$ cat src/rtl/load_buffer.sv
// ============================================================================
//  Module   : load_buffer
//  Purpose  : Load functional unit for the Tomasulo core. Buffers ready loads
//             from the load reservation station, issues one data-BRAM read
//             at a time, and presents the sized/extended result with its ROB
//             index on a valid/read handshake toward the CDB writer.
//  Options  : LB_FLUSH_EN - adds flush_in, which squashes every pending and
//             in-flight load and any held result.
//  Revision : 1.0 - initial release
// ============================================================================
`default_nettype none
`timescale 1ns/1ps

module load_buffer #(
    parameter int DEPTH        = 4,   // pending-load FIFO entries, power of 2, >= 2
    parameter int READ_LATENCY = 2,   // data BRAM read latency in clocks, >= 1
    parameter int ADDR_WIDTH   = 6,   // data BRAM word-address bits
    parameter int ROB_IX_WIDTH = 3    // ROB index width
) (
    input  logic                    clk_in,
    input  logic                    rst_in,
    input  logic                    valid_in,
    input  logic [31:0]             rval1_in,
    input  logic [31:0]             rval2_in,
    input  logic [2:0]              funct3_in,
    input  logic [ROB_IX_WIDTH-1:0] rob_ix_in,
    output logic                    ready_out,
    output logic                    mem_en_out,
    output logic [ADDR_WIDTH-1:0]   mem_addr_out,
    input  logic [31:0]             mem_data_in,
    input  logic                    read_in,
    output logic                    valid_out,
    output logic [31:0]             data_out,
    output logic [ROB_IX_WIDTH-1:0] rob_ix_out
`ifdef LB_FLUSH_EN
    ,
    input  logic                    flush_in
`endif
);

    // ------------------------------------------------------------------
    // Constants
    // ------------------------------------------------------------------
    localparam int c_PTR_W = $clog2(DEPTH);
    localparam int c_CNT_W = $clog2(DEPTH) + 1;
    localparam int c_LAT_W = $clog2(READ_LATENCY + 1);
    // Only the word address plus the byte offset of the EA is ever needed.
    localparam int c_EA_W  = ADDR_WIDTH + 2;

    localparam logic [c_CNT_W-1:0] c_FULL     = c_CNT_W'(DEPTH);
    localparam logic [c_LAT_W-1:0] c_LAT_INIT = c_LAT_W'(READ_LATENCY);
    localparam logic [c_LAT_W-1:0] c_LAT_LAST = c_LAT_W'(1);

    localparam logic [2:0] c_F3_LB  = 3'b000;
    localparam logic [2:0] c_F3_LH  = 3'b001;
    localparam logic [2:0] c_F3_LBU = 3'b100;
    localparam logic [2:0] c_F3_LHU = 3'b101;

    localparam logic [1:0] c_IDLE = 2'd0;
    localparam logic [1:0] c_WAIT = 2'd1;
    localparam logic [1:0] c_HOLD = 2'd2;

    // ------------------------------------------------------------------
    // Signals
    // ------------------------------------------------------------------
    logic [1:0]              r_state;
    logic [1:0]              w_state_nxt;

    logic [c_EA_W-1:0]       r_fifo_ea     [DEPTH];
    logic [2:0]              r_fifo_funct3 [DEPTH];
    logic [ROB_IX_WIDTH-1:0] r_fifo_rob    [DEPTH];
    logic [c_PTR_W-1:0]      r_wr_ptr;
    logic [c_PTR_W-1:0]      r_rd_ptr;
    logic [c_CNT_W-1:0]      r_count;

    logic [c_LAT_W-1:0]      r_lat_cnt;
    logic [1:0]              r_inf_off;
    logic [2:0]              r_inf_funct3;
    logic [ROB_IX_WIDTH-1:0] r_inf_rob;

    logic [31:0]             w_ea;
    logic [31-c_EA_W:0]      w_unused_ea_hi;
    logic                    w_flush;
    logic                    w_empty;
    logic                    w_push;
    logic                    w_pop;
    logic                    w_capture;
    logic                    w_release;
    logic [7:0]              w_byte;
    logic [15:0]             w_half;
    logic [31:0]             w_extract;

    // Effective address wraps at 32 bits; bits above the BRAM range are dropped.
    assign w_ea           = rval1_in + rval2_in;
    assign w_unused_ea_hi = w_ea[31:c_EA_W];

`ifdef LB_FLUSH_EN
    assign w_flush = flush_in;
`else
    // Without the flush option this is a constant and every flush term folds away.
    assign w_flush = 1'b0;
`endif

    // Flush has priority over a simultaneous push, so the push is dropped.
    assign w_push = valid_in && ready_out && !w_flush;

    // ------------------------------------------------------------------
    // FSM
    // ------------------------------------------------------------------
    // State register.
    always_ff @(posedge clk_in or posedge rst_in) begin
        if (rst_in) begin
            r_state <= c_IDLE;
        end else begin
            r_state <= w_state_nxt;
        end
    end

    // Next-state: request from IDLE, count down in WAIT, hold until read_in.
    always_comb begin
        w_state_nxt = r_state;
        if (w_flush) begin
            w_state_nxt = c_IDLE;
        end else begin
            case (r_state)
                c_IDLE:  if (!w_empty)                 w_state_nxt = c_WAIT;
                c_WAIT:  if (r_lat_cnt == c_LAT_LAST)  w_state_nxt = c_HOLD;
                c_HOLD:  if (read_in)                  w_state_nxt = c_IDLE;
                default:                               w_state_nxt = c_IDLE;
            endcase
        end
    end

    // Outputs and control strobes decoded from registered state and count.
    always_comb begin
        w_empty      = (r_count == '0);
        ready_out    = (r_count != c_FULL);
        mem_en_out   = (r_state == c_IDLE) && !w_empty;
        mem_addr_out = r_fifo_ea[r_rd_ptr][c_EA_W-1:2];
        w_pop        = mem_en_out && !w_flush;
        w_capture    = (r_state == c_WAIT) && (r_lat_cnt == c_LAT_LAST) && !w_flush;
        w_release    = (r_state == c_HOLD) && read_in && !w_flush;
    end

    // ------------------------------------------------------------------
    // Pending-load FIFO
    // ------------------------------------------------------------------
    // Entry storage; contents are qualified by the pointers so need no reset.
    always_ff @(posedge clk_in) begin
        if (w_push) begin
            r_fifo_ea[r_wr_ptr]     <= w_ea[c_EA_W-1:0];
            r_fifo_funct3[r_wr_ptr] <= funct3_in;
            r_fifo_rob[r_wr_ptr]    <= rob_ix_in;
        end
    end

    // Pointers and occupancy; push and pop together leave the count unchanged.
    always_ff @(posedge clk_in or posedge rst_in) begin
        if (rst_in) begin
            r_wr_ptr <= '0;
            r_rd_ptr <= '0;
            r_count  <= '0;
        end else if (w_flush) begin
            r_wr_ptr <= '0;
            r_rd_ptr <= '0;
            r_count  <= '0;
        end else begin
            if (w_push) begin
                r_wr_ptr <= r_wr_ptr + c_PTR_W'(1);
            end
            if (w_pop) begin
                r_rd_ptr <= r_rd_ptr + c_PTR_W'(1);
            end
            case ({w_push, w_pop})
                2'b10:   r_count <= r_count + c_CNT_W'(1);
                2'b01:   r_count <= r_count - c_CNT_W'(1);
                default: r_count <= r_count;
            endcase
        end
    end

    // ------------------------------------------------------------------
    // In-flight load and result
    // ------------------------------------------------------------------
    // Size/sign the returning BRAM word for the in-flight load (little-endian).
    always_comb begin
        w_byte = mem_data_in[7:0];
        case (r_inf_off)
            2'd0:    w_byte = mem_data_in[7:0];
            2'd1:    w_byte = mem_data_in[15:8];
            2'd2:    w_byte = mem_data_in[23:16];
            default: w_byte = mem_data_in[31:24];
        endcase
        // Halfword select ignores ea[0].
        w_half = r_inf_off[1] ? mem_data_in[31:16] : mem_data_in[15:0];
        case (r_inf_funct3)
            c_F3_LB:  w_extract = {{24{w_byte[7]}}, w_byte};
            c_F3_LH:  w_extract = {{16{w_half[15]}}, w_half};
            c_F3_LBU: w_extract = {24'd0, w_byte};
            c_F3_LHU: w_extract = {16'd0, w_half};
            // LW and the unused encodings return the whole word.
            default:  w_extract = mem_data_in;
        endcase
    end

    // Latch the popped load, time the BRAM read, then capture and hold the result.
    always_ff @(posedge clk_in or posedge rst_in) begin
        if (rst_in) begin
            r_lat_cnt    <= '0;
            r_inf_off    <= '0;
            r_inf_funct3 <= '0;
            r_inf_rob    <= '0;
            valid_out    <= 1'b0;
            data_out     <= '0;
            rob_ix_out   <= '0;
        end else if (w_flush) begin
            // Late data from a cancelled read is never captured once in IDLE.
            r_lat_cnt <= '0;
            valid_out <= 1'b0;
        end else begin
            if (w_pop) begin
                r_lat_cnt    <= c_LAT_INIT;
                r_inf_off    <= r_fifo_ea[r_rd_ptr][1:0];
                r_inf_funct3 <= r_fifo_funct3[r_rd_ptr];
                r_inf_rob    <= r_fifo_rob[r_rd_ptr];
            end else if ((r_state == c_WAIT) && (r_lat_cnt != '0)) begin
                r_lat_cnt <= r_lat_cnt - c_LAT_W'(1);
            end

            if (w_capture) begin
                valid_out  <= 1'b1;
                data_out   <= w_extract;
                rob_ix_out <= r_inf_rob;
            end else if (w_release) begin
                valid_out  <= 1'b0;
            end
        end
    end

endmodule

`default_nettype wire

$ cat config.mk
export PLATFORM = ihp-sg13g2
export DESIGN_NAME = load_buffer
export DESIGN_NICKNAME = d
export VERILOG_FILES = /design/src/rtl/load_buffer.sv
export SDC_FILE = /design/constraint.sdc
export NUM_CORES = 1
export LEC_CHECK = 0
export ABC_AREA = 1
export BUFFER_PORTS_ARGS = -buffer_cell sg13g2_buf_2
export CAP_MARGIN = 5
export CORE_UTILIZATION = 50
export CTS_BUF_LIST = sg13g2_buf_4 sg13g2_buf_8
export DETAILED_ROUTE_END_ITERATION = 10
export PLACE_DENSITY = 0.8
export SKIP_CTS_REPAIR_TIMING = 1
export SLEW_MARGIN = 20
export SYNTH_ARGS = -nofsm -noshare
export SYNTH_HDL_FRONTEND = slang
export SYNTH_SLANG_ARGS = --single-unit
$ cat constraint.sdc
create_clock -name clk_in -period 1.17 [get_ports clk_in]
set_clock_uncertainty 0.05 [all_clocks]
set_input_delay 0.0585 -clock clk_in [delete_from_list [all_inputs] [get_ports clk_in]]
set_output_delay 0.0585 -clock clk_in [all_outputs]
set_load 0.005 [all_outputs]
==> summary.md, run 1 <==
| Metric | Value |
|---|---|
| First-pass GRT wire length | 31800 um |
| Setup TNS | 0 ns |
| Setup WS post-layout | 0.0200 ns |
| Antenna violations before repair | 0 |
| Failing checks | max-fanout violations |
| Worst path slowest cell | dfrbpq_2 |
| Non-Filler Instances | 865 |
| # IOs | 150 |
| Worst skew pair latency | between 0.2 and 0.25 ns |
| Die area | 31100 um^2 |
| CTS tree | built |
| Drt wl/cell | between 20 and 25 um |
| CP peak stage delay | 0.19 ns |
| Antenna Nets Post-Route | 0 |
| Max-cap viol count | 0 |
| Post-synthesis cell area | around 10000 um^2 |
| R2r worst-path depth | 8 |
| Port buffer count | 101 |
| Crit path arrival time | 1.22 ns |
| Finished Core Util | about two thirds |
| Post-DP HPWL | 16500 um |
| Synth warn | 1 |
| Clock power frac | 12.2% |
| Reg power frac | 52.9% |
| Critical Path Fanout Max | 4 |
| Final period util | between 90% and 100% |
| Cell mode on critical path | buf_2 |
| Min-Delay Endpoint | data_out[19] |
| Dpl ws | -0.122 ns |
| PwrDens | 1250 nW/um^2 |
| Rel. slew slack | roughly nine tenths |
| Tightest Pin Transition | around 0.25 ns |
| Via Count | 5053 |
| Die width | 176 um |
| R2R Setup Slk | about 0.020 ns |
| NumNets Final | 972 |
| Routed WL | 20900 um |
| Via density | 5.84 |
| Core box area | 19100 um^2 |
| Max-slew violation count | 0 |
| Num CTS Buffers | 17 |
| Final hold slack | 0.0175 ns |
| CTS Buffer Depth | 2 |
| Synth Register Bits | 111 |
| Worst R2R End | r_fifo_ea[0][2] |
| Drt first pass iters | 5 |
| RePlAce Congestion | between 0.5 and 0.6 |
| Sw Pwr | 4.51 mW |
| Crit path launch type | flop |
| Yosys top cell by area | dfrbpq_1 |
| Root buf cell | buf_8 |
| Setup CP Type | flop to flop |
| Num tapcells | 0 |
| RSZ-0062 raised after global routing | true |
| Worst reg2reg startpoint | r_count[0] |
| Synth area leaders | dfrbpq_1 (55%), a21oi_1 (7.4%), o21ai_1 (5.2%) |
| Sw frac | 28.5% |
| Synth Area per Inst | 16.3 um^2 |
| Cells after Synth | ~610 |
| Vias in the first global route | 4957 |
| Top cell type's share of synthesized area | approximately 55% |
| CP endpoint kind | flop |
| Worst-path cell chain | nor2_2, nand2_2, nand2_2, buf_2, nor3_2, buf_2, buf_2, mux2_1 |
| Commonest non-fill, non-tap cell in the layout | buf_2 |
| Hold crit path type | input pin to flop |
| Hold path startpoint | mem_data_in[19] |
| Maximum VDD drop | 14.7 mV |
| Clock sink count | 111 |
| Clk slew on worst S/H paths | 0.03 ns |
| Die height | 176 um |
| Rows | 36 |
| LEAKAGE | between 400 and 500 nW |
| Starting Density | 52.1% |
| Fill count | 927 |
| Critical Path RT | between 1 and 1.5 ns |
| Register area share after synthesis | 54.5% |
| Crit path time final | 1.15 ns |
| GRT Overall Usage | 8.79% |
| Int Pwr | 11.3 mW |
| Fmax | 870 MHz |
| P&R area growth vs syn | 27.5% |
| N_diodes | 0 |
| Share of layout cells above drive strength 1 | approximately a quarter |
| Pins over their fanout limit | 1 |
| Distinct cells, synth | 28 |
| Hold path depth | 3 |
| CP bufs+invs | 3 |
| Htree depth | 4 |
| Comb power frac | 34.8% |
| Starting DRC count in detailed routing | 256 |
| Commonest cells after routing, fill and taps aside | buf_2 (117), dfrbpq_1 (107), a21oi_1 (78) |
| Final setup fails | 0 |
| Remaining global-route overflow | 0 |
| Status | finished, violations left |
| Largest net degree at the start of global routing | 17 |
| Placed Cells | 818 |
| CP top delay family | buffers and inverters |
| Residual DRC count | 0 |
| Fin. Hold Viols | 0 |
-- cells in the mapped netlist, drive strengths merged --
| cell | count |
|---|---|
| nand3 | 9 |
| nand2b | 2 |
| a22oi | 37 |
| xnor2 | 10 |
| o21ai | 57 |
| mux2 | 17 |
| xor2 | 9 |
| nor3 | 11 |
| nor2 | 57 |
| buf | 33 |
| dfrbpq | 111 |
| nor2b | 2 |
| nand3b | 1 |
| a21oi | 83 |
| inv | 78 |
| nand2 | 77 |
| tiehi | 1 |
| a21o | 6 |
| a221oi | 8 |
| and2 | 2 |
-- final cells by class --
cell class	count	area [um^2]	area share [%]
flip-flops and latches	111	5450	42.8
multi-input cells	388	3810	30.0
repair buffers	214	2210	17.4
inverters	78	441	3.47
tie cells	56	406	3.20
clock buffers	17	401	3.15
clock inverters	1	5.44	0.0428
-- how the worst max path moves through the flow --
stage	from	endpoint	depth (start not counted)	slack (ns)
global route	r_count[0]	r_fifo_rob[3][2]	9	-0.07
finish	r_count[0]	r_fifo_ea[0][2]	8	0.02
detailed placement	rval2_in[0]	r_fifo_ea[0][6]	13	-0.12
global placement	r_count[1]	r_fifo_rob[1][0]	10	0.004
floorplan	r_count[0]	r_fifo_ea[3][2]	8	0.02
CTS	r_rd_ptr[0]	mem_addr_out[2]	6	-0.12
-- worst min-delay path, cell delays in order --
cell,delay (ns)
buf_2,0.07
a21oi_1,0.08
a22oi_1,0.06
-- power by group through the flow --
stage | logic (mW) | registers, mW | clock network, mW
floorplan | 3.11 | 8.20 | 0
CTS | 5.01 | 8.34 | 1.97
finish | 5.52 | 8.39 | 1.93
global placement | 4.73 | 8.32 | 0
detailed placement | 4.99 | 8.38 | 0
global route | 6.12 | 8.52 | 2.09
-- cell families (layout without fill, tap and decap cells) --
| group | Yosys count | in the layout | synth area share, % |
|---|---|---|---|
| compound gates | 191 | 191 | 18.8 |
| simple gates | 161 | 161 | 12.9 |
| flops | 111 | 111 | 54.5 |
| buf+inv | 111 | 310 | 7.84 |
| xor+xnor | 19 | 19 | 2.77 |
| mux | 17 | 17 | 3.09 |
| other cells | 1 | 56 | 0.0728 |
-- routing by layer --
metal   vias up  wire length (um)  part of all wire, %  GRT usage (%)
Metal5        -                20                0.096              0
Metal4        2               690                  3.3              0
Metal3      142              9100                   44           13.7
Metal2     2321             11100                   53           22.4
Metal1     2588                 -                    -              -
-- flip-flops by register name (all words and copies together) (netlist names), 2 cells and up --
name           cells
data_out          32
r_rd_ptr           2
r_inf_funct3       3
r_state            2
r_fifo_rob        12
r_fifo_ea         32
rob_ix_out         3
r_inf_off          2
r_wr_ptr           2
r_lat_cnt          2
r_count            3
r_fifo_funct3     12
r_inf_rob          3
-- metrics by stage --
step / instance area (um^2) / power (mW)
after floorplan: 10400 / 11.3
after global placement: 11700 / 13.0
after detailed placement: 11700 / 13.4
after CTS: 12100 / 15.3
after global routing: 12700 / 16.7
final: 12700 / 15.8
Power figures use the tool's default switching activity.
==> inputs of run 2 (changes only) <==
CORE_MARGIN = 25   (was default)
GPL_TIMING_DRIVEN = 0   (was default)
RECOVER_POWER = 25   (was default)
==> run 2 against run 1 <==
  * The run ends with max-fanout violations, negative setup slack unresolved
  * Sequential share of layout area is 3.7 points lower
  * Design area is 9.7% higher
  * Global-route usage is 0.39 points lower
  * Clock-buffer cell count stayed put
  * Worst setup slack worse by 0.11 ns
  * Register-to-register slack worse by 0.11 ns
  * Flip-flop and latch count stayed put
  * Hold slack worse by 0.0079 ns
  * Via count is 10% higher
  * Critical path depth is 1 higher
  * Final cell count is 3.7% higher
==> summary.md, run 2 (same netlist as run 1, synthesis figures left out) <==
| Metric | Value |
|---|---|
| Drt wl/cell | 29.9 um (+24%) |
| LEAKAGE | 461 nW (-5.9%) |
| N_diodes | 0 (unchanged) |
| Maximum VDD drop | 40.6 mV (+180%) |
| Fin. Hold Viols | 0 (unchanged) |
| Worst path slowest cell | dfrbpq_2 |
| Critical Path Fanout Max | 5 (+1) |
| Via density | 6.21 (+6.4%) |
| Hold crit path type | input pin to flop |
| Core box area | 19100 um^2 (unchanged) |
| Antenna Nets Post-Route | 0 (unchanged) |
| Die width | 191 um (+8.5%) |
| Post-layout instance area | 13900 um^2 (+9.7%) |
| Final hold slack | 0.00965 ns (-0.00788 ns) |
| Setup CP Type | flop to flop |
| Final setup fails | 40 (+40) |
| R2R Setup Slk | -0.09 ns (-0.11 ns) |
| # IOs | 150 (unchanged) |
| Largest net degree at the start of global routing | 17 (unchanged) |
| Root buf cell | buf_8 |
| Worst-path cell chain | nor2_2, nand2_2, nand2_2, inv_2, nand2_2, nor2_2, buf_1, buf_1, mux2_1 |
| Vias in the first global route | 5074 (+2.4%) |
| Worst skew pair latency | 0.23 ns (about the same) |
| CP endpoint | r_fifo_ea[3][0] |
| Metal3 wire len | 11400 um (+25%) |
| Commonest non-fill, non-tap cell in the layout | buf_2 |
| Comb power frac | 41.5% (+6.7 points) |
| Sw frac | 30.1% (+1.7 points) |
| Num CTS Buffers | 17 (unchanged) |
| CTS Buffer Depth | 2 (unchanged) |
| DP Area | 11600 um^2 (-1.2%) |
| Clk slew on worst S/H paths | 0.03 ns (about the same) |
| Worst reg2reg startpoint | r_count[1] |
| PwrDens | 1280 nW/um^2 (+2.7%) |
| Setup WS post-layout | -0.0929 ns (-0.113 ns) |
| Via Count | 5574 (+10%) |
| RSZ-0062 raised after global routing | true |
| Rows | 36 (unchanged) |
| Sw Pwr | 5.38 mW (+19%) |
| Share of layout cells above drive strength 1 | 30.9% (+7.2 points) |
| Dpl ws | -0.451 ns (-0.329 ns) |
| Remaining global-route overflow | 0 (unchanged) |
| Die height | 191 um (+8.5%) |
| Clock sink count | 111 (unchanged) |
| Worst R2R End | r_fifo_ea[3][0] |
| R2r worst-path depth | 9 (+1) |
| Status | finished, violations left |
| Clock power frac | 11.0% (-1.2 points) |
| Tightest Pin Transition | 0.288 ns (+0.0399 ns) |
| Max-slew violation count | 0 (unchanged) |
| Crit path launch | r_count[1] |
| Max-cap viol count | 0 (unchanged) |
| Levels on crit path | 9 (+1) |
| P&R area growth vs syn | 39.8% |
| Reg power frac | 47.5% (-5.4 points) |
| Rel. slew slack | 88.5% (-1.6 points) |
| CP peak stage delay | 0.20 ns (about the same) |
| Metal2 Routed Length | 13300 um (+20%) |
| First-pass GRT wire length | 34800 um (+9.3%) |
| Metal4 routed WL | 2140 um (+210%) |
| CP endpoint kind | flop |
| Int Pwr | 12.5 mW (+10%) |
| Crit path launch type | flop |
| Failing checks | max-fanout violations, negative setup slack |
| Residual DRC count | 0 (unchanged) |
| Tot Pwr | 17.8 mW (+13%) |
| Pins over their fanout limit | 1 (unchanged) |
| GRT Overall Usage | 8.39% (-0.39 points) |
| Final period util | 108% (+9.7 points) |
| Crit path time final | 1.26 ns (+0.113 ns) |
| Critical Path RT | 1.23 ns (about the same) |
| Port buffer count | 101 (unchanged) |
| Htree depth | 4 (unchanged) |
| Hold path startpoint | mem_data_in[21] |
| Finished Core Util | 72.9% (+6.4 points) |
| Setup TNS | -1.12 ns (-1.12 ns) |
| CP top delay family | simple AND/OR/NAND/NOR gates |
| Fill count | 779 (-16%) |
| Die area | 36600 um^2 (+18%) |
| Commonest cells after routing, fill and taps aside | buf_2 (107), dfrbpq_1 (104), buf_1 (78) |
| Biggest regs | data_out x32, r_fifo_ea x32 |
| Fmax | 792 MHz (-8.9%) |
| Placed Cells | 809 (-1.1%) |
| CP bufs+invs | 3 (unchanged) |
| Post-DP HPWL | 18300 um (+11%) |
| Routed WL | 26900 um (+29%) |
| Num tapcells | 0 (unchanged) |
| Drt first pass iters | 6 (+1) |
| Starting DRC count in detailed routing | 497 (+94%) |
| CTS tree | built |
| Cell mode on critical path | nand2_2 |
| Starting Density | 52.1% (unchanged) |
| Antenna violations before repair | 0 (unchanged) |
| Non-Filler Instances | 897 (+3.7%) |
| RePlAce Congestion | 0.595 (+12%) |
| NumNets Final | 1004 (+3.3%) |
| Crit path arrival time | 1.32 ns (+0.10 ns) |
run 2: changes by cell type in the layout (fill, tap and decap cells not counted), moves of 13 or more:
cell	delta
nand2_1	-13
a21oi_2	+21
nor2_1	-21
buf_1	+17
buf_16	+18
a21oi_1	-21
nor2_2	+21
nand2_2	+13
run 2: how the worst min path moves through the flow:
stage	to	slack, ns	cells past startpoint
CTS	r_state[1]	-0.08	2
detailed placement	r_state[1]	0.18	2
floorplan	r_state[1]	0.09	1
global placement	r_state[1]	0.16	2
finish	data_out[21]	0.01	3
global route	data_out[27]	0.003	3
run 2: power groups by stage:
stage / clock network (mW) / logic [mW] / registers (mW)
after floorplan: 0 / 3.11 / 8.20
after global placement: 0 / 4.68 / 8.26
after detailed placement: 0 / 5.10 / 8.33
after CTS: 1.97 / 5.14 / 8.29
after global routing: 2.11 / 8.02 / 8.60
final: 1.96 / 7.40 / 8.48
run 2: final cells by class:
type | count | area (um^2) | area share (%)
clock inverters | 1 | 5.44 | 0.0390
multi-input cells | 388 | 4060 | 29.1
flip-flops and latches | 111 | 5450 | 39.1
tie cells | 56 | 406 | 2.91
plain buffers | 30 | 602 | 4.32
repair buffers | 216 | 2590 | 18.5
clock buffers | 17 | 401 | 2.88
inverters | 78 | 439 | 3.15
run 2: per-layer routing:
metal   part of all wire, %  global-route usage, %  up-vias
Metal1                    -                      -     2657
Metal2                   49                   20.7     2581
Metal3                   42                   13.4      330
Metal4                  8.0                  0.280        6
Metal5                 0.22                      0        -
run 2: worst min-delay path, cell delays in order:
cell	delay (ns)
buf_2	0.07
a21oi_1	0.07
a22oi_1	0.06
